Note: the PDK is modified. The flow below ran on ASAP7 with modified .lib files, in which the cells' delays, pin capacitances and power were randomly rescaled. The results are therefore not those of the original ASAP7. The other PDK files (.lef, .gds, wire RC) are unchanged.

File: config.mk
export PLATFORM = asap7
export DESIGN_NAME = wb_write_queue
export DESIGN_NICKNAME = d
export VERILOG_FILES = /design/src/rtl/wb_write_queue.sv
export SDC_FILE = /design/constraint.sdc
export NUM_CORES = 1
export LEC_CHECK = 0
export ABC_CLOCK_PERIOD_IN_PS = 979
export BC_NLDM_LIB_FILES = /design/modified/asap7sc7p5t_AO_RVT_FF_nldm_211120.lib /design/modified/asap7sc7p5t_INVBUF_RVT_FF_nldm_220122.lib /design/modified/asap7sc7p5t_OA_RVT_FF_nldm_211120.lib /design/modified/asap7sc7p5t_SIMPLE_RVT_FF_nldm_211120.lib /design/modified/asap7sc7p5t_SEQ_RVT_FF_nldm_220123.lib
export BUFFER_PORTS_ARGS = -buffer_cell BUFx2_ASAP7_75t_R
export CAP_MARGIN = 5
export CORE_ASPECT_RATIO = 1.25
export CORE_MARGIN = 1.2
export CORE_UTILIZATION = 62
export CORNER = BC
export CTS_CLUSTER_DIAMETER = 50
export CTS_CLUSTER_SIZE = 40
export DETAILED_ROUTE_END_ITERATION = 7
export GPL_TIMING_DRIVEN = 0
export PLACE_DENSITY = 0.87
export RECOVER_POWER = 100
export SETUP_SLACK_MARGIN = 2.0
export SLEW_MARGIN = 20
export SYNTH_ARGS = -nofsm -noshare
export SYNTH_HDL_FRONTEND = slang
export SYNTH_SLANG_ARGS = --single-unit
File: constraint.sdc
# times in ps, capacitances in fF
create_clock -name clk -period 979 [get_ports clk]
set_input_delay 146.85 -clock clk [delete_from_list [all_inputs] [get_ports clk]]
set_output_delay 146.85 -clock clk [all_outputs]
set_load 1 [all_outputs]
File: src/rtl/wb_write_queue.sv
`default_nettype none
// +--------------------------------------------------------------------------+
// | wb_write_queue : 4-entry register-file writeback queue with hazard        |
// |                  lookup; data forwarding enabled by macro WBQ_FORWARD_EN  |
// | Revision       : 1.0                                                      |
// +--------------------------------------------------------------------------+
module wb_write_queue (
   input  logic        clk,
   input  logic        rst,
   input  logic        in_valid,
   output logic        in_ready,
   input  logic [2:0]  in_regsel,
   input  logic [15:0] in_data,
   input  logic        stall_wb,
   output logic        write,
   output logic [2:0]  writeregsel,
   output logic [15:0] writedata,
   input  logic [2:0]  chk1regsel,
   input  logic [2:0]  chk2regsel,
   output logic        hit1,
   output logic        hit2,
   output logic [15:0] hitdata1,
   output logic [15:0] hitdata2,
   output logic [2:0]  count,
   output logic        err
);

   localparam int         DEPTH  = 4;
   localparam logic [2:0] C_FULL = 3'd4;

   logic [1:0]  head_q, head_d;
   logic [1:0]  tail_q, tail_d;
   logic [2:0]  count_q, count_d;
   logic        err_q, err_d;
   logic [2:0]  regsel_q [DEPTH];
   logic [2:0]  regsel_d [DEPTH];
   logic [15:0] data_q [DEPTH];
   logic [15:0] data_d [DEPTH];
   logic        w_empty;
   logic        w_enq;

   assign w_empty     = (count_q == 3'd0);
   assign in_ready    = (count_q != C_FULL);
   assign w_enq       = in_valid & in_ready;
   assign write       = !w_empty & !stall_wb;
   assign writeregsel = w_empty ? 3'd0  : regsel_q[head_q];
   assign writedata   = w_empty ? 16'd0 : data_q[head_q];
   assign count       = count_q;
   assign err         = err_q;

   always_comb begin
      head_d   = head_q;
      tail_d   = tail_q;
      count_d  = count_q;
      regsel_d = regsel_q;
      data_d   = data_q;
      err_d    = in_valid & !in_ready;
      if (w_enq) begin
         regsel_d[tail_q] = in_regsel;
         data_d[tail_q]   = in_data;
         tail_d           = tail_q + 2'd1;
      end
      if (write) begin
         head_d = head_q + 2'd1;
      end
      case ({w_enq, write})
         2'b10:   count_d = count_q + 3'd1;
         2'b01:   count_d = count_q - 3'd1;
         default: count_d = count_q;
      endcase
   end

   // Scan oldest to youngest so the youngest matching entry wins.
   always_comb begin : p_hits
      logic [1:0] idx;
      hit1     = 1'b0;
      hit2     = 1'b0;
      hitdata1 = 16'd0;
      hitdata2 = 16'd0;
      for (int i = 0; i < DEPTH; i++) begin
         idx = head_q + 2'(i);
         if (3'(i) < count_q) begin
            if (regsel_q[idx] == chk1regsel) begin
               hit1 = 1'b1;
`ifdef WBQ_FORWARD_EN
               hitdata1 = data_q[idx];
`endif
            end
            if (regsel_q[idx] == chk2regsel) begin
               hit2 = 1'b1;
`ifdef WBQ_FORWARD_EN
               hitdata2 = data_q[idx];
`endif
            end
         end
      end
   end

   always_ff @(posedge clk or negedge rst) begin
      if (!rst) begin
         head_q  <= 2'd0;
         tail_q  <= 2'd0;
         count_q <= 3'd0;
         err_q   <= 1'b0;
      end else begin
         head_q  <= head_d;
         tail_q  <= tail_d;
         count_q <= count_d;
         err_q   <= err_d;
      end
   end

   // Storage is only visible through occupied slots, so it carries no reset.
   always_ff @(posedge clk) begin
      regsel_q <= regsel_d;
      data_q   <= data_d;
   end

endmodule
`default_nettype wire

File: asap7_excerpts/config.mk
# From asap7/config.mk (excerpt)
# The design's config.mk overrides what is set with ?=.
export DONT_USE_CELLS          = *x1p*_ASAP7* *xp*_ASAP7*
export DONT_USE_CELLS          += SDF* ICG*
export IO_PLACER_H             ?= M4
export IO_PLACER_V             ?= M5
export PLACE_DENSITY ?= 0.60
export MIN_ROUTING_LAYER       ?= M2
export MIN_CLK_ROUTING_LAYER   ?= M4
export MAX_ROUTING_LAYER       ?= M7
File: asap7_excerpts/tech.lef
# From asap7/lef/asap7_tech_1x_201209.lef (excerpt)
LAYER M2
  TYPE ROUTING ;
  DIRECTION HORIZONTAL ;
  WIDTH 0.018 ;
  PITCH 0.045 0.036 ;
END M2
LAYER M3
  TYPE ROUTING ;
  DIRECTION VERTICAL ;
  PITCH 0.036 ;
  WIDTH 0.018 ;
END M3
LAYER M4
  TYPE ROUTING ;
  DIRECTION HORIZONTAL ;
  PITCH 0.048 ;
  WIDTH 0.024 ;
END M4
LAYER M5
  TYPE ROUTING ;
  DIRECTION VERTICAL ;
  PITCH 0.048 ;
  WIDTH 0.024 ;
END M5
LAYER M6
  TYPE ROUTING ;
  DIRECTION HORIZONTAL ;
  PITCH 0.064 ;
  WIDTH 0.032 ;
END M6
LAYER M7
  TYPE ROUTING ;
  DIRECTION VERTICAL ;
  PITCH 0.064 ;
  WIDTH 0.032 ;
  TYPE ROUTING ;
  DIRECTION VERTICAL ;
END M7
# From asap7/lef/asap7sc7p5t_28_R_1x_220121a.lef (excerpt)
SITE asap7sc7p5t
  CLASS CORE ;
  SIZE 0.054 BY 0.270 ;
END asap7sc7p5t
File: asap7_excerpts/setRC.tcl
# From asap7/setRC.tcl (excerpt)
# kohm/um and fF/um, for estimates until the routed wires are extracted.
set_layer_rc -layer M2 -resistance 4.62311E-02 -capacitance 1.84542E-01
set_layer_rc -layer M3 -resistance 3.63251E-02 -capacitance 1.53955E-01
set_layer_rc -layer M4 -resistance 2.03083E-02 -capacitance 1.89434E-01
set_layer_rc -layer M5 -resistance 1.93005E-02 -capacitance 1.71593E-01
set_layer_rc -layer M6 -resistance 1.18619E-02 -capacitance 1.76146E-01
set_layer_rc -layer M7 -resistance 1.25311E-02 -capacitance 1.47030E-01
set_wire_rc -signal -resistance 3.23151E-02 -capacitance 1.73323E-01
set_wire_rc -clock -resistance 5.13971E-02 -capacitance 1.44549E-01
File: asap7_excerpts/modified/cells.lib
/* modified .lib: these are not the original PDK's values */
/* Excerpt of the modified library that the flow read. It holds, for a selection of cell families,
   the type with the most total area after synthesis of the first run. Some cells of the worst setup
   path after layout of the first run are included. Some of that path's arcs have their delay table,
   with only the index points near the path's slews and loads. Of an arc's conditions, only those
   that set its delay on the path are kept. The other tables are samples, cut to their first index
   points. Units and nominal conditions, the same in each file, are given once. Other cells,
   attributes and tables are omitted. */
/* /design/modified/asap7sc7p5t_AO_RVT_FF_nldm_211120.lib (modified) */
library (asap7sc7p5t_AO_RVT_FF_nldm_211120) {
  delay_model : table_lookup;
  capacitive_load_unit (1,ff);
  leakage_power_unit : "1pW";
  time_unit : "1ps";
  voltage_unit : "1V";
  nom_voltage : 0.77;
  lu_table_template (delay_template_7x7_x1) {
    variable_1 : input_net_transition;
    variable_2 : total_output_net_capacitance;
  }
  power_lut_template (power_template_7x7_x1) {
    variable_1 : input_transition_time;
    variable_2 : total_output_net_capacitance;
  }
  cell (AO21x1_ASAP7_75t_R) {
    area : 0.08748;
    leakage_power () {
      value : 33.6262;
    }
    pin (Y) {
      direction : output;
      function : "(A1 * A2) + (B)";
      timing () {
        related_pin : "A2";
        timing_sense : positive_unate;
        timing_type : combinational;
        cell_rise (delay_template_7x7_x1) {
          index_1 ("20, 40, 80");
          index_2 ("1.44, 2.88, 5.76, 11.52");
          values ( \
            "34.8883, 42.7187, 57.3277, 86.2224", \
            "40.0187, 47.9658, 62.9332, 91.9268", \
            "47.07, 54.9515, 69.7887, 99.0175" \
          );
        }
      }
      internal_power () {
        related_pin : "B";
        when : "(!A1 * !A2)";
        rise_power (power_template_7x7_x1) {
          index_1 ("5, 10");
          index_2 ("0.72, 1.44, 2.88");
          values ( \
            "0.105879, 0.11086, 0.115179", \
            "0.100795, 0.104893, 0.109364" \
          );
        }
      }
    }
    pin (A1) {
      direction : input;
      capacitance : 0.514607;
    }
    pin (A2) {
      direction : input;
      capacitance : 0.526364;
    }
    pin (B) {
      direction : input;
      capacitance : 0.526604;
    }
  }
}
/* /design/modified/asap7sc7p5t_INVBUF_RVT_FF_nldm_220122.lib (modified) */
library (asap7sc7p5t_INVBUF_RVT_FF_nldm_211120) {
  lu_table_template (delay_template_7x7_x1) {
    variable_1 : input_net_transition;
    variable_2 : total_output_net_capacitance;
  }
  cell (BUFx2_ASAP7_75t_R) {
    area : 0.0729;
    leakage_power () {
      value : 37.4008;
    }
    pin (Y) {
      direction : output;
      function : "A";
      timing () {
        related_pin : "A";
        timing_sense : positive_unate;
        timing_type : combinational;
        cell_rise (delay_template_7x7_x1) {
          index_1 ("20, 40");
          index_2 ("5.76, 11.52");
          values ( \
            "42.0532, 55.9391", \
            "48.8504, 62.8687" \
          );
        }
      }
    }
    pin (A) {
      direction : input;
      capacitance : 0.467404;
    }
  }
  cell (INVx1_ASAP7_75t_R) {
    area : 0.04374;
    leakage_power () {
      value : 25.4406;
    }
    pin (Y) {
      direction : output;
      function : "!A";
    }
    pin (A) {
      direction : input;
      capacitance : 0.587996;
    }
  }
  cell (INVx3_ASAP7_75t_R) {
    area : 0.0729;
    pin (Y) {
      direction : output;
      function : "!A";
      timing () {
        related_pin : "A";
        timing_sense : negative_unate;
        timing_type : combinational;
        cell_rise (delay_template_7x7_x1) {
          index_1 ("10, 20, 40");
          index_2 ("2.88, 5.76");
          values ( \
            "11.1556, 15.3282", \
            "14.5849, 20.0583", \
            "19.4979, 26.8633" \
          );
        }
      }
    }
    pin (A) {
      direction : input;
      capacitance : 1.68513;
    }
  }
}
/* /design/modified/asap7sc7p5t_OA_RVT_FF_nldm_211120.lib (modified) */
library (asap7sc7p5t_OA_RVT_FF_nldm_211120) {
  lu_table_template (delay_template_7x7_x1) {
    variable_1 : input_net_transition;
    variable_2 : total_output_net_capacitance;
  }
  cell (OA211x2_ASAP7_75t_R) {
    area : 0.11664;
    leakage_power () {
      value : 80.2051;
    }
    pin (Y) {
      direction : output;
      function : "(A1 * B * C) + (A2 * B * C)";
    }
    pin (A1) {
      direction : input;
      capacitance : 0.584459;
    }
    pin (A2) {
      direction : input;
      capacitance : 0.616053;
    }
    pin (B) {
      direction : input;
      capacitance : 0.471978;
    }
    pin (C) {
      direction : input;
      capacitance : 0.483042;
    }
  }
  cell (OA221x2_ASAP7_75t_R) {
    area : 0.23328;
    pin (Y) {
      direction : output;
      function : "(A1 * B1 * C) + (A1 * B2 * C) + (A2 * B1 * C) + (A2 * B2 * C)";
      timing () {
        related_pin : "B1";
        timing_sense : positive_unate;
        timing_type : combinational;
        when : "(A1 * !A2 * !B2 * C)";
        cell_fall (delay_template_7x7_x1) {
          index_1 ("10, 20, 40");
          index_2 ("1.44, 2.88");
          values ( \
            "39.6851, 44.3969", \
            "43.3915, 48.0892", \
            "50.5494, 55.3209" \
          );
        }
      }
    }
    pin (A1) {
      direction : input;
      capacitance : 1.03874;
    }
    pin (A2) {
      direction : input;
      capacitance : 1.10701;
    }
    pin (B1) {
      direction : input;
      capacitance : 1.01814;
    }
    pin (B2) {
      direction : input;
      capacitance : 1.0897;
    }
    pin (C) {
      direction : input;
      capacitance : 1.06445;
    }
  }
}
/* /design/modified/asap7sc7p5t_SIMPLE_RVT_FF_nldm_211120.lib (modified) */
library (asap7sc7p5t_SIMPLE_RVT_FF_nldm_250407) {
  lu_table_template (delay_template_7x7) {
    variable_1 : input_net_transition;
    variable_2 : total_output_net_capacitance;
  }
  power_lut_template (power_template_7x7) {
    variable_1 : input_transition_time;
    variable_2 : total_output_net_capacitance;
  }
  cell (AND2x2_ASAP7_75t_R) {
    area : 0.08748;
    cell_leakage_power : 43.867;
    leakage_power () {
      value : 43.867;
    }
    pin (Y) {
      direction : output;
      function : "(A * B)";
      timing () {
        related_pin : "B";
        timing_sense : positive_unate;
        timing_type : combinational;
        cell_fall (delay_template_7x7) {
          index_1 ("10, 20, 40");
          index_2 ("1.44, 2.88");
          values ( \
            "22.7344, 26.0098", \
            "27.4036, 30.6566", \
            "34.4262, 37.885" \
          );
        }
      }
    }
    pin (A) {
      direction : input;
      capacitance : 0.52594;
    }
    pin (B) {
      direction : input;
      capacitance : 0.53662;
    }
  }
  cell (NAND2x1_ASAP7_75t_R) {
    area : 0.08748;
    cell_leakage_power : 48.195;
    leakage_power () {
      value : 48.195;
    }
    pin (Y) {
      direction : output;
      function : "(!A) + (!B)";
      timing () {
        related_pin : "A";
        timing_sense : negative_unate;
        timing_type : combinational;
        cell_rise (delay_template_7x7) {
          index_1 ("5, 10");
          index_2 ("0.72, 1.44");
          values ( \
            "8.45288, 10.6353", \
            "10.2394, 12.4349" \
          );
        }
      }
    }
    pin (A) {
      direction : input;
      capacitance : 0.766076;
    }
    pin (B) {
      direction : input;
      capacitance : 0.76719;
    }
  }
  cell (NOR2x1_ASAP7_75t_R) {
    area : 0.08748;
    cell_leakage_power : 29.3587;
    leakage_power () {
      value : 29.3587;
    }
    pin (Y) {
      direction : output;
      function : "(!A * !B)";
      timing () {
        related_pin : "A";
        timing_sense : negative_unate;
        timing_type : combinational;
        cell_rise (delay_template_7x7) {
          index_1 ("5, 10");
          index_2 ("0.72, 1.44");
          values ( \
            "7.55087, 9.65316", \
            "8.90717, 11.0766" \
          );
        }
      }
      internal_power () {
        related_pin : "B";
        rise_power (power_template_7x7) {
          index_1 ("5, 10");
          index_2 ("0.72, 1.44, 2.88");
          values ( \
            "0.792577, 0.810893, 0.825625", \
            "0.772212, 0.787402, 0.80742" \
          );
        }
      }
    }
    pin (A) {
      direction : input;
      capacitance : 1.00228;
    }
    pin (B) {
      direction : input;
      capacitance : 1.01585;
    }
  }
  cell (OR3x1_ASAP7_75t_R) {
    area : 0.08748;
    cell_leakage_power : 36.4034;
    leakage_power () {
      value : 36.4034;
    }
    pin (Y) {
      direction : output;
      function : "(A) + (B) + (C)";
    }
    pin (A) {
      direction : input;
      capacitance : 0.581789;
    }
    pin (B) {
      direction : input;
      capacitance : 0.545736;
    }
    pin (C) {
      direction : input;
      capacitance : 0.575179;
    }
  }
  cell (OR4x1_ASAP7_75t_R) {
    area : 0.10206;
    pin (Y) {
      direction : output;
      function : "(A) + (B) + (C) + (D)";
      timing () {
        related_pin : "D";
        timing_sense : positive_unate;
        timing_type : combinational;
        cell_fall (delay_template_7x7) {
          index_1 ("10, 20, 40");
          index_2 ("0.72, 1.44");
          values ( \
            "39.4086, 43.722", \
            "41.6679, 45.9931", \
            "45.2328, 49.6499" \
          );
        }
      }
    }
    pin (A) {
      direction : input;
      capacitance : 0.584668;
    }
    pin (B) {
      direction : input;
      capacitance : 0.546144;
    }
    pin (C) {
      direction : input;
      capacitance : 0.544977;
    }
    pin (D) {
      direction : input;
      capacitance : 0.561094;
    }
  }
  cell (TIEHIx1_ASAP7_75t_R) {
    area : 0.04374;
    cell_leakage_power : 0.717822;
    leakage_power () {
      value : 0.717822;
    }
    pin (H) {
      direction : output;
      function : "1";
    }
  }
  cell (XNOR2x2_ASAP7_75t_R) {
    area : 0.16038;
    cell_leakage_power : 120.405;
    leakage_power () {
      value : 120.405;
    }
    pin (Y) {
      direction : output;
      function : "(A * B) + (!A * !B)";
    }
    pin (A) {
      direction : input;
      capacitance : 0.995661;
    }
    pin (B) {
      direction : input;
      capacitance : 0.933193;
    }
  }
  cell (XOR2x2_ASAP7_75t_R) {
    area : 0.16038;
    pin (Y) {
      direction : output;
      function : "(A * !B) + (!A * B)";
      timing () {
        related_pin : "B";
        timing_sense : non_unate;
        timing_type : combinational;
        cell_fall (delay_template_7x7) {
          index_1 ("20, 40, 80, 160");
          index_2 ("1.44, 2.88");
          values ( \
            "34.1083, 38.0457", \
            "40.109, 44.1355", \
            "49.0858, 53.3165", \
            "62.5224, 67.0873" \
          );
        }
      }
    }
    pin (A) {
      direction : input;
      capacitance : 0.91616;
    }
    pin (B) {
      direction : input;
      capacitance : 0.995201;
    }
  }
}
/* /design/modified/asap7sc7p5t_SEQ_RVT_FF_nldm_220123.lib (modified) */
library (asap7sc7p5t_SEQ_RVT_FF_nldm_220123) {
  lu_table_template (delay_template_7x7) {
    variable_1 : input_net_transition;
    variable_2 : total_output_net_capacitance;
  }
  power_lut_template (passive_power_template_7x1) {
    variable_1 : input_transition_time;
  }
  cell (DFFASRHQNx1_ASAP7_75t_R) {
    area : 0.37908;
    pin (QN) {
      direction : output;
      function : "IQN";
      timing () {
        related_pin : "CLK";
        timing_sense : non_unate;
        timing_type : rising_edge;
        cell_fall (delay_template_7x7) {
          index_1 ("10, 20, 40");
          index_2 ("0.72, 1.44, 2.88");
          values ( \
            "78.0119, 86.0547, 99.0037", \
            "83.7564, 91.7865, 104.753", \
            "92.2641, 100.287, 113.235" \
          );
        }
      }
    }
    pin (CLK) {
      direction : input;
      capacitance : 0.367301;
    }
    pin (D) {
      direction : input;
      capacitance : 0.455103;
    }
    pin (RESETN) {
      direction : input;
      capacitance : 0.586124;
    }
    pin (SETN) {
      direction : input;
      capacitance : 0.850056;
    }
    ff (IQN,IQNN) {
      clear : "!SETN";
      clocked_on : "CLK";
      next_state : "!D";
      preset : "!RESETN";
    }
  }
  cell (DFFHQNx1_ASAP7_75t_R) {
    area : 0.2916;
    leakage_power () {
      value : 87.4048;
    }
    pin (QN) {
      direction : output;
      function : "IQN";
    }
    pin (CLK) {
      direction : input;
      capacitance : 0.381067;
      internal_power () {
        when : "(!D * !QN)";
        fall_power (passive_power_template_7x1) {
          index_1 ("5, 10");
          values ( \
            "0.978117, 0.970222" \
          );
        }
      }
    }
    pin (D) {
      direction : input;
      capacitance : 0.453585;
    }
    ff (IQN,IQNN) {
      clocked_on : "CLK";
      next_state : "!D";
    }
  }
}
Results with the modified .lib:
* Use of the excerpt's cells after synthesis of the first run
** Instances and area
- DFFHQNx1 :: number 76, total area 22.162 um^2
- AO21x1 :: number 85, total area 7.436 um^2
- NOR2x1 :: number 81, total area 7.086 um^2
- BUFx2 :: number 64, total area 4.666 um^2
- OA211x2 :: number 39, total area 4.549 um^2
- NAND2x1 :: number 43, total area 3.762 um^2
- DFFASRHQNx1 :: number 8, total area 3.033 um^2
- XNOR2x2 :: number 16, total area 2.566 um^2
- XOR2x2 :: number 15, total area 2.406 um^2
- AND2x2 :: number 21, total area 1.837 um^2
- INVx1 :: number 41, total area 1.793 um^2
- OR3x1 :: number 8, total area 0.700 um^2
- OA221x2 :: number 2, total area 0.467 um^2
- OR4x1 :: number 3, total area 0.306 um^2
- INVx3 :: number 1, total area 0.073 um^2
- TIEHIx1 :: number 1, total area 0.044 um^2
- other types (15) :: number 74, total area 7.727 um^2
- all cells :: number 578, total area 70.611 um^2

* Worst setup path after layout of the first run, arc by arc
Extracted parasitics: loads include the wires, and delays are computed at the effective capacitance, not at the whole load.
** Start of the path
- Path kind :: reg-to-output
- Clock arrival at the launching flip-flop :: 84.6 ps
** Arc by arc
- DFFASRHQNx1 :: timing arc CLK to QN, transitions rise to fall, input wire delay 0.0 ps, slew at the input 28.5 ps, fanout 1, load capacitance 0.61 fF, arc delay 86.1 ps
- BUFx2 :: timing arc A to Y, transitions fall to fall, input wire delay 0.0 ps, slew at the input 27.3 ps, fanout 7, load capacitance 6.72 fF, arc delay 47.8 ps
- INVx3 :: timing arc A to Y, transitions fall to rise, input wire delay 1.9 ps, slew at the input 38.3 ps, fanout 6, load capacitance 4.11 fF, arc delay 22.0 ps
- BUFx2 :: timing arc A to Y, transitions rise to rise, input wire delay 0.2 ps, slew at the input 27.4 ps, fanout 10, load capacitance 8.95 fF, arc delay 51.9 ps
- AO21x1 :: timing arc A2 to Y, transitions rise to rise, input wire delay 0.8 ps, slew at the input 54.9 ps, fanout 3, load capacitance 3.49 fF, arc delay 53.5 ps
- XOR2x2 :: timing arc B to Y, transitions rise to fall, input wire delay 0.4 ps, slew at the input 47.5 ps, fanout 2, load capacitance 1.40 fF, arc delay 41.7 ps
- AND2x2 :: timing arc B to Y, transitions fall to fall, input wire delay 0.1 ps, slew at the input 13.9 ps, fanout 1, load capacitance 1.17 fF, arc delay 23.9 ps
- OA221x2 :: timing arc B1 to Y, transitions fall to fall, input wire delay 0.1 ps, slew at the input 11.6 ps, fanout 1, load capacitance 0.84 fF, arc delay 38.3 ps
- OR4x1 :: timing arc D to Y, transitions fall to fall, input wire delay 0.1 ps, slew at the input 14.2 ps, fanout 1, load capacitance 0.63 fF, arc delay 39.8 ps
- BUFx2 :: timing arc A to Y, transitions fall to fall, input wire delay 0.1 ps, slew at the input 13.9 ps, fanout 1, load capacitance 1.12 fF, arc delay 28.2 ps
** End of the path
- Arrival :: 521.8 ps
- Data required time :: 832.2 ps
- Setup slack :: 310.4 ps

Results with the modified .lib:
==> flow_metrics.py, run 1 <==
metrics = {
    "power_and_ir_drop": {
        "p_per_area_nw_per_um2": 13510,
        "ir_drop_uv": 4943,
        "power.leakage_nw": 28.21,
        "total_power_mw": 1.081,
    },
    "synth": {
        "netlist_instances": 578,
        "synth_seq_cells": 84,
        "synth_flop_cell": "DFFHQNx1",
        "seq_area_frac_synth_pct": 35.68,
        "synth-async-reset-ratio_pct": 9.524,
        "avgSynthCellArea_um2": 0.1222,
        "syn-cell-area_um2": 70.61,
        "yosysWarnings": 1,
        "yosysUniqueCellTypes": 31,
    },
    "clock_tree": {
        "post-cts-setup-buffers": 0,
        "clkSinkCount": 84,
        "ctsResizeCount": 0,
        "numCtsBuffers": 9,
        "clockRootBuffer": "BUFx4",
        "cts_buffer_depth": 2,
        "h-tree-depth": 3,
        "cts_tree": "built",
        "hold_buffers": 0,
        "path_clk_slew_ps": 29,
        "clk_latency_ps": 84,
    },
    "worst_setup_path": {
        "r2r.worst_path.cells": 6,
        "crit_path_end_kind": "output port",
        "path_buf_inv": 4,
        "cp_max_fo": 10,
        "cp_slowest_stage_delay_ps": 86,
        "crit_path_start_kind": "register",
        "critPathLaunch": "head_q[1]$_DFFE_PN0P_",
        "r2r_slack_ps": 555,
        "crit_type": "reg -> out",
        "worstPathCellList": "BUFx2, INVx3, BUFx2, AO21x1, XOR2x2, AND2x2, OA221x2, OR4x1, BUFx2",
        "reg2reg_from": "count[0]$_DFFE_PN0P_",
        "arrival_ps": 522,
        "critPathSlowestCell": "DFFASRHQNx1",
        "reg2reg_to": "data_q[25]$_DFFE_PP_",
        "required_ps": 832,
        "critPathMostFrequentCell": "BUFx2",
        "cp_top_family": "buffers and inverters",
    },
    "layout": {
        "num_antenna_cells": 0,
        "final_area_um2": 79.97,
        "drive_above_1_share_pct": 38.44,
        "area_growth_pct": 13.26,
        "nets": 704,
    },
    "timing": {
        "min_period_ps": 668.6,
        "rsz0062_at_grt": "false",
        "drv_slew": 0,
        "worst_pin_slew_ps": 82.77,
        "layout_worst_path_cycle_share_pct": 68.30,
        "hold_violations": 0,
        "setup_violations": 0,
        "fin_hold_ws_ps": 37.34,
        "relSlewSlack_pct": 74.13,
        "skew_ps": 3.358,
        "max_freq_mhz": 1496,
        "setup_tns_ps": 0,
    },
    "grt": {
        "grt-ovfl-total": 0,
        "grt_pass1_wl_um": 2234,
        "track_usage_pct": 10.11,
        "grt_pass1_vias": 4758,
        "grt_max_degree": 14,
    },
    "route": {
        "wl_m2_um": 482,
        "via_per_inst": 6.574,
        "ant_nets": 0,
        "drc": 0,
        "vias": 5029,
        "drtIter0Drc": 84,
        "dr_wl_m4_um": 132,
        "wl_per_cell_um": 1.830,
        "routed_wl_um": 1400,
        "wl_m3_um": 715,
        "dr.pass1.iters": 2,
    },
    "floorplan": {
        "die_h_um": 14.33,
        "die_w_um": 11.95,
        "start_util_pct": 64.36,
        "ioPinCount": 88,
        "dieArea_um2": 171.2,
        "placeableCoreArea_um2": 109.7,
        "rows": 43,
    },
    "placed_design": {
        "dpl.hpwl_um": 1062,
        "io_buffers": 48,
        "placedInstanceArea_um2": 78.28,
        "gp_congestion": 0.5364,
    },
    "run_status": {
        "status": "completed",
    },
    "hold_path": {
        "min_path_type": "in -> async",
    },
    "flow_run": {
        "drv_cap": 0,
    },
}
[layout by cell type (no fill, tap or decap), drive strengths merged]
cell / n
OAI21: 2
INV: 45
DFFHQN: 76
AOI211: 2
AND2: 21
NOR2: 81
AND5: 1
BUF: 139
OR3: 8
AOI21: 3
OA21: 22
NAND3: 2
OR4: 3
NAND2: 43
AO21: 87
XOR2: 15
DFFASRHQN: 8
OA211: 39
OA221: 2
TIEHI: 8
AND4: 7
AND3: 13
XNOR2: 19
TIELO: 32
OR2: 1
[worst max-delay path by stage]
stage	endpoint	cells after the start	slack, ps
floorplan	hit1	8	478
global placement	hit1	9	434
detailed placement	hit1	9	433
CTS	hit1	9	331
global route	hit1	9	291
finish	hit1	9	310
[synth_stat cells, types with 3 or more instances]
cell type     n  area share, %
AO21x1       85             11
XNOR2x2      16            3.6
BUFx3        12            1.5
XNOR2x1       3           0.74
DFFHQNx1     76             31
INVx1        41            2.5
NOR2x1       81             10
AND2x2       21            2.6
OA21x2       22            3.2
OR4x1         3           0.43
AND4x1        7            1.0
AND3x1       13            1.6
DFFASRHQNx1   8            4.3
AOI21x1       3           0.50
OA211x2      39            6.4
OR3x1         8           0.99
XOR2x2       15            3.4
NAND2x1      43            5.3
BUFx2        64            6.6
[stage by stage]
| step | util, % | cells | worst slack, ps |
|---|---|---|---|
| final | 72.89 | 765 | 310.4 |
| after global routing | 72.89 | 765 | 291.5 |
| after CTS | 73.12 | 765 | 330.9 |
| after detailed placement | 71.35 | 750 | 433.3 |
| after global placement | 71.35 | 750 | 433.8 |
| after floorplan | - | 616 | 478.3 |
[power breakdown]
group	total (mW)	internal [mW]	leakage (nW)	switching, mW
Sequential	0.381	0.334	7.38	0.0467
Combinational	0.604	0.367	20.1	0.238
Clock	0.0958	0.0600	0.723	0.0358
Total	1.08	0.761	28.2	0.320
[layout make-up]
| cell class | count | area (um2) |
|---|---|---|
| plain buffers | 78 | 5.759 |
| clock buffers | 13 | 1.808 |
| clock inverters | 2 | 0.1312 |
| fillers | 605 | 29.74 |
| inverters | 43 | 1.925 |
| multi-input cells | 371 | 37.40 |
| flip-flops and latches | 84 | 25.19 |
| well taps | 86 | 2.508 |
| tie cells | 40 | 1.750 |
| repair buffers | 48 | 3.499 |
[registers in the layout, indices dropped and copies added, names as in the netlist]
| name | flops |
|---|---|
| count | 3 |
| data_q | 64 |
| regsel_q | 12 |
| head_q | 2 |
| err | 1 |
| tail_q | 2 |
[per-layer routing]
metal | track usage [%] | share of wire [%] | up-vias
M2 | 21.21 | 34 | 2635
M4 | 2.579 | 9.4 | 70
M1 | - | - | 2012
M7 | 0 | 0 | -
M3 | 21.27 | 51 | 312
M5 | 3.953 | 4.9 | 0
M6 | 0 | 0 | 0
[cells by family after synthesis]
group,count (synthesis),synth area share (%)
simple gates,180,22.75
compound gates,157,22.42
buf+inv,121,11.23
flops,84,35.68
xor+xnor,34,7.784
other cells,2,0.1239
Power figures use the tool's default switching activity.
==> run 2, diff against run 1 <==
--- a/config.mk
+++ b/config.mk
@@ -5,19 +5,19 @@
 export SDC_FILE = /design/constraint.sdc
 export NUM_CORES = 1
 export LEC_CHECK = 0
-export ABC_CLOCK_PERIOD_IN_PS = 979
+export ABC_CLOCK_PERIOD_IN_PS = 660
 export BC_NLDM_LIB_FILES = /design/modified/asap7sc7p5t_AO_RVT_FF_nldm_211120.lib /design/modified/asap7sc7p5t_INVBUF_RVT_FF_nldm_220122.lib /design/modified/asap7sc7p5t_OA_RVT_FF_nldm_211120.lib /design/modified/asap7sc7p5t_SIMPLE_RVT_FF_nldm_211120.lib /design/modified/asap7sc7p5t_SEQ_RVT_FF_nldm_220123.lib
 export BUFFER_PORTS_ARGS = -buffer_cell BUFx2_ASAP7_75t_R
 export CAP_MARGIN = 5
 export CORE_ASPECT_RATIO = 1.25
 export CORE_MARGIN = 1.2
-export CORE_UTILIZATION = 62
+export CORE_UTILIZATION = 58
 export CORNER = BC
 export CTS_CLUSTER_DIAMETER = 50
 export CTS_CLUSTER_SIZE = 40
 export DETAILED_ROUTE_END_ITERATION = 7
 export GPL_TIMING_DRIVEN = 0
-export PLACE_DENSITY = 0.87
+export PLACE_DENSITY = 0.83
 export RECOVER_POWER = 100
 export SETUP_SLACK_MARGIN = 2.0
 export SLEW_MARGIN = 20
==> constraint.sdc (replaced) <==
# times in ps, capacitances in fF
create_clock -name clk -period 660 [get_ports clk]
set_input_delay 99 -clock clk [delete_from_list [all_inputs] [get_ports clk]]
set_output_delay 99 -clock clk [all_outputs]
set_load 1 [all_outputs]
Results with the modified .lib:
==> run 2 against run 1 <==
Die area rose by 5.6%. Critical path depth did not move. First-iteration DRC count rose by 18%. Count of clock-buffer cells in the layout fell by 3. Clock power rose by 16%. Cell area fell by 0.18%. Clock skew rose by 1.3 ps. Worst setup slack got worse by 270 ps. Final cell count rose by 0.78%. Via count barely moved. Critical path type unchanged.
==> flow_metrics.py, run 2 (synthesis results as in run 1) <==
metrics = {
    "route": {
        "routed_wl_um": 1417,
        "wl_per_cell_um": 1.838,
        "drtIter0Drc": 99,
        "ant_nets": 0,
        "via_per_inst": 6.520,
        "dr.pass1.iters": 2,
        "drc": 0,
        "vias": 5027,
    },
    "layout": {
        "final_cell_mix": "BUFx2 (125), AO21x1 (85), NOR2x1 (81), DFFHQNx1 (76), NAND2x1 (43)",
        "layout_commonest_cell": "BUFx2",
        "largest_reg_flops": 64,
        "regMostFlops": "data_q",
        "drive_above_1_share_pct": 38.62,
        "nets": 705,
        "area_growth_pct": 13.05,
        "num_antenna_cells": 0,
    },
    "worst_setup_path": {
        "crit_type": "reg -> out",
        "cp_slowest_stage_delay_ps": 94,
        "crit_path_end_kind": "output port",
        "reg2reg_from": "count[0]$_DFFE_PN0P_",
        "crit_path_start_kind": "register",
        "path_buf_inv": 4,
        "r2r_slack_ps": 232,
        "critPathSlowestCell": "DFFASRHQNx1",
        "r2r.worst_path.cells": 7,
        "required_ps": 561,
        "critPathMostFrequentCell": "BUFx2",
        "cp_max_fo": 10,
        "worstPathCellList": "BUFx6f, INVx3, BUFx2, AO21x1, XOR2x2, AND2x2, OA221x2, OR4x1, BUFx2",
        "arrival_ps": 519,
        "cp_top_family": "buffers and inverters",
        "reg2reg_to": "data_q[59]$_DFFE_PP_",
    },
    "timing": {
        "min_period_ps": 618.5,
        "worst_pin_slew_ps": 81.98,
        "setup_violations": 0,
        "rsz0062_at_grt": "false",
        "drv_slew": 0,
        "layout_worst_path_cycle_share_pct": 93.71,
        "max_freq_mhz": 1617,
        "relSlewSlack_pct": 74.38,
        "fin_ws_ps": 41.54,
        "hold_violations": 0,
        "skew_ps": 4.625,
        "setup_tns_ps": 0,
    },
    "floorplan": {
        "die_w_um": 12.27,
        "dieArea_um2": 180.8,
        "start_util_pct": 59.46,
        "placeableCoreArea_um2": 118.8,
        "die_h_um": 14.74,
        "rows": 45,
        "ioPinCount": 88,
    },
    "hold_path": {
        "min_path_type": "in -> async",
    },
    "clock_tree": {
        "path_clk_slew_ps": 30,
        "cts_buffer_depth": 2,
        "clkSinkCount": 84,
        "cts_tree": "built",
        "clockRootBuffer": "BUFx4",
        "h-tree-depth": 3,
        "numCtsBuffers": 9,
        "ctsResizeCount": 0,
        "clk_latency_ps": 86,
    },
    "grt": {
        "grt_pass1_vias": 4848,
        "grt-ovfl-total": 0,
        "grt_pass1_wl_um": 2230,
        "track_usage_pct": 9.591,
        "grt_max_degree": 15,
    },
    "placed_design": {
        "dpl.hpwl_um": 1073,
        "gp_congestion": 0.5361,
        "io_buffers": 48,
        "dpl_worst_slack_ps": 158.6,
    },
    "power_and_ir_drop": {
        "p_per_area_nw_per_um2": 19720,
        "power.leakage_nw": 28.14,
        "ir_drop_uv": 5502,
    },
    "flow_run": {
        "drv_cap": 0,
    },
    "run_status": {
        "status": "completed",
    },
}
## run 2: cell count changes in the layout (fill, tap and decap cells not counted), sizes merged
cell / change
INV: +4
BUF: -2
## run 2: how the worst max path moves through the flow
| stage | slack (ps) | startpoint | depth (start not counted) | end |
|---|---|---|---|---|
| finish | 42 | head_q[1]$_DFFE_PN0P_ | 9 | hit1 |
| CTS | 52 | head_q[1]$_DFFE_PN0P_ | 9 | hit1 |
| global route | 25 | head_q[1]$_DFFE_PN0P_ | 9 | hit1 |
| global placement | 162 | head_q[1]$_DFFE_PN0P_ | 9 | hit1 |
| floorplan | 207 | head_q[1]$_DFFE_PN0P_ | 8 | hit1 |
| detailed placement | 159 | head_q[1]$_DFFE_PN0P_ | 9 | hit1 |
## run 2: final cells by class
type	count	area (um2)
multi-input cells	371	37.40
flip-flops and latches	84	25.19
clock inverters	6	0.4374
plain buffers	78	5.832
fillers	658	38.93
clock buffers	10	1.094
repair buffers	49	3.572
well taps	90	2.624
tie cells	40	1.750
inverters	43	1.925
## run 2: power breakdown
part | internal (mW) | switching, mW
registers | 0.495 | 0.0698
logic | 0.546 | 0.352
clock network | 0.0560 | 0.0553
total | 1.10 | 0.477
## run 2: per-layer routing
metal	vias to the layer above	GRT usage [%]	routed length [um]
M1	2014	-	-
M5	0	3.352	61
M3	288	21.50	746
M4	61	2.297	131
M7	-	0	0
M6	0	0	0
M2	2664	19.05	477
## run 2: timing repair
action / 4_1_cts / 5_1_grt
hold endpoints to repair: 8 / 0
hold buffers: 1 / 0
setup buffers: 0 / 0
## run 2: metrics by stage
stage	hold WS, ps	util [%]	instance area (um2)	power [mW]	std cells
after detailed placement	89.72	66.02	78.40	1.475	754
final	10.85	67.22	79.83	1.574	771
after global routing	10.95	67.22	79.83	1.622	771
after global placement	89.93	66.02	78.40	1.462	754
after floorplan	64.35	-	72.27	1.319	616
after CTS	10.80	67.37	80.00	1.579	771
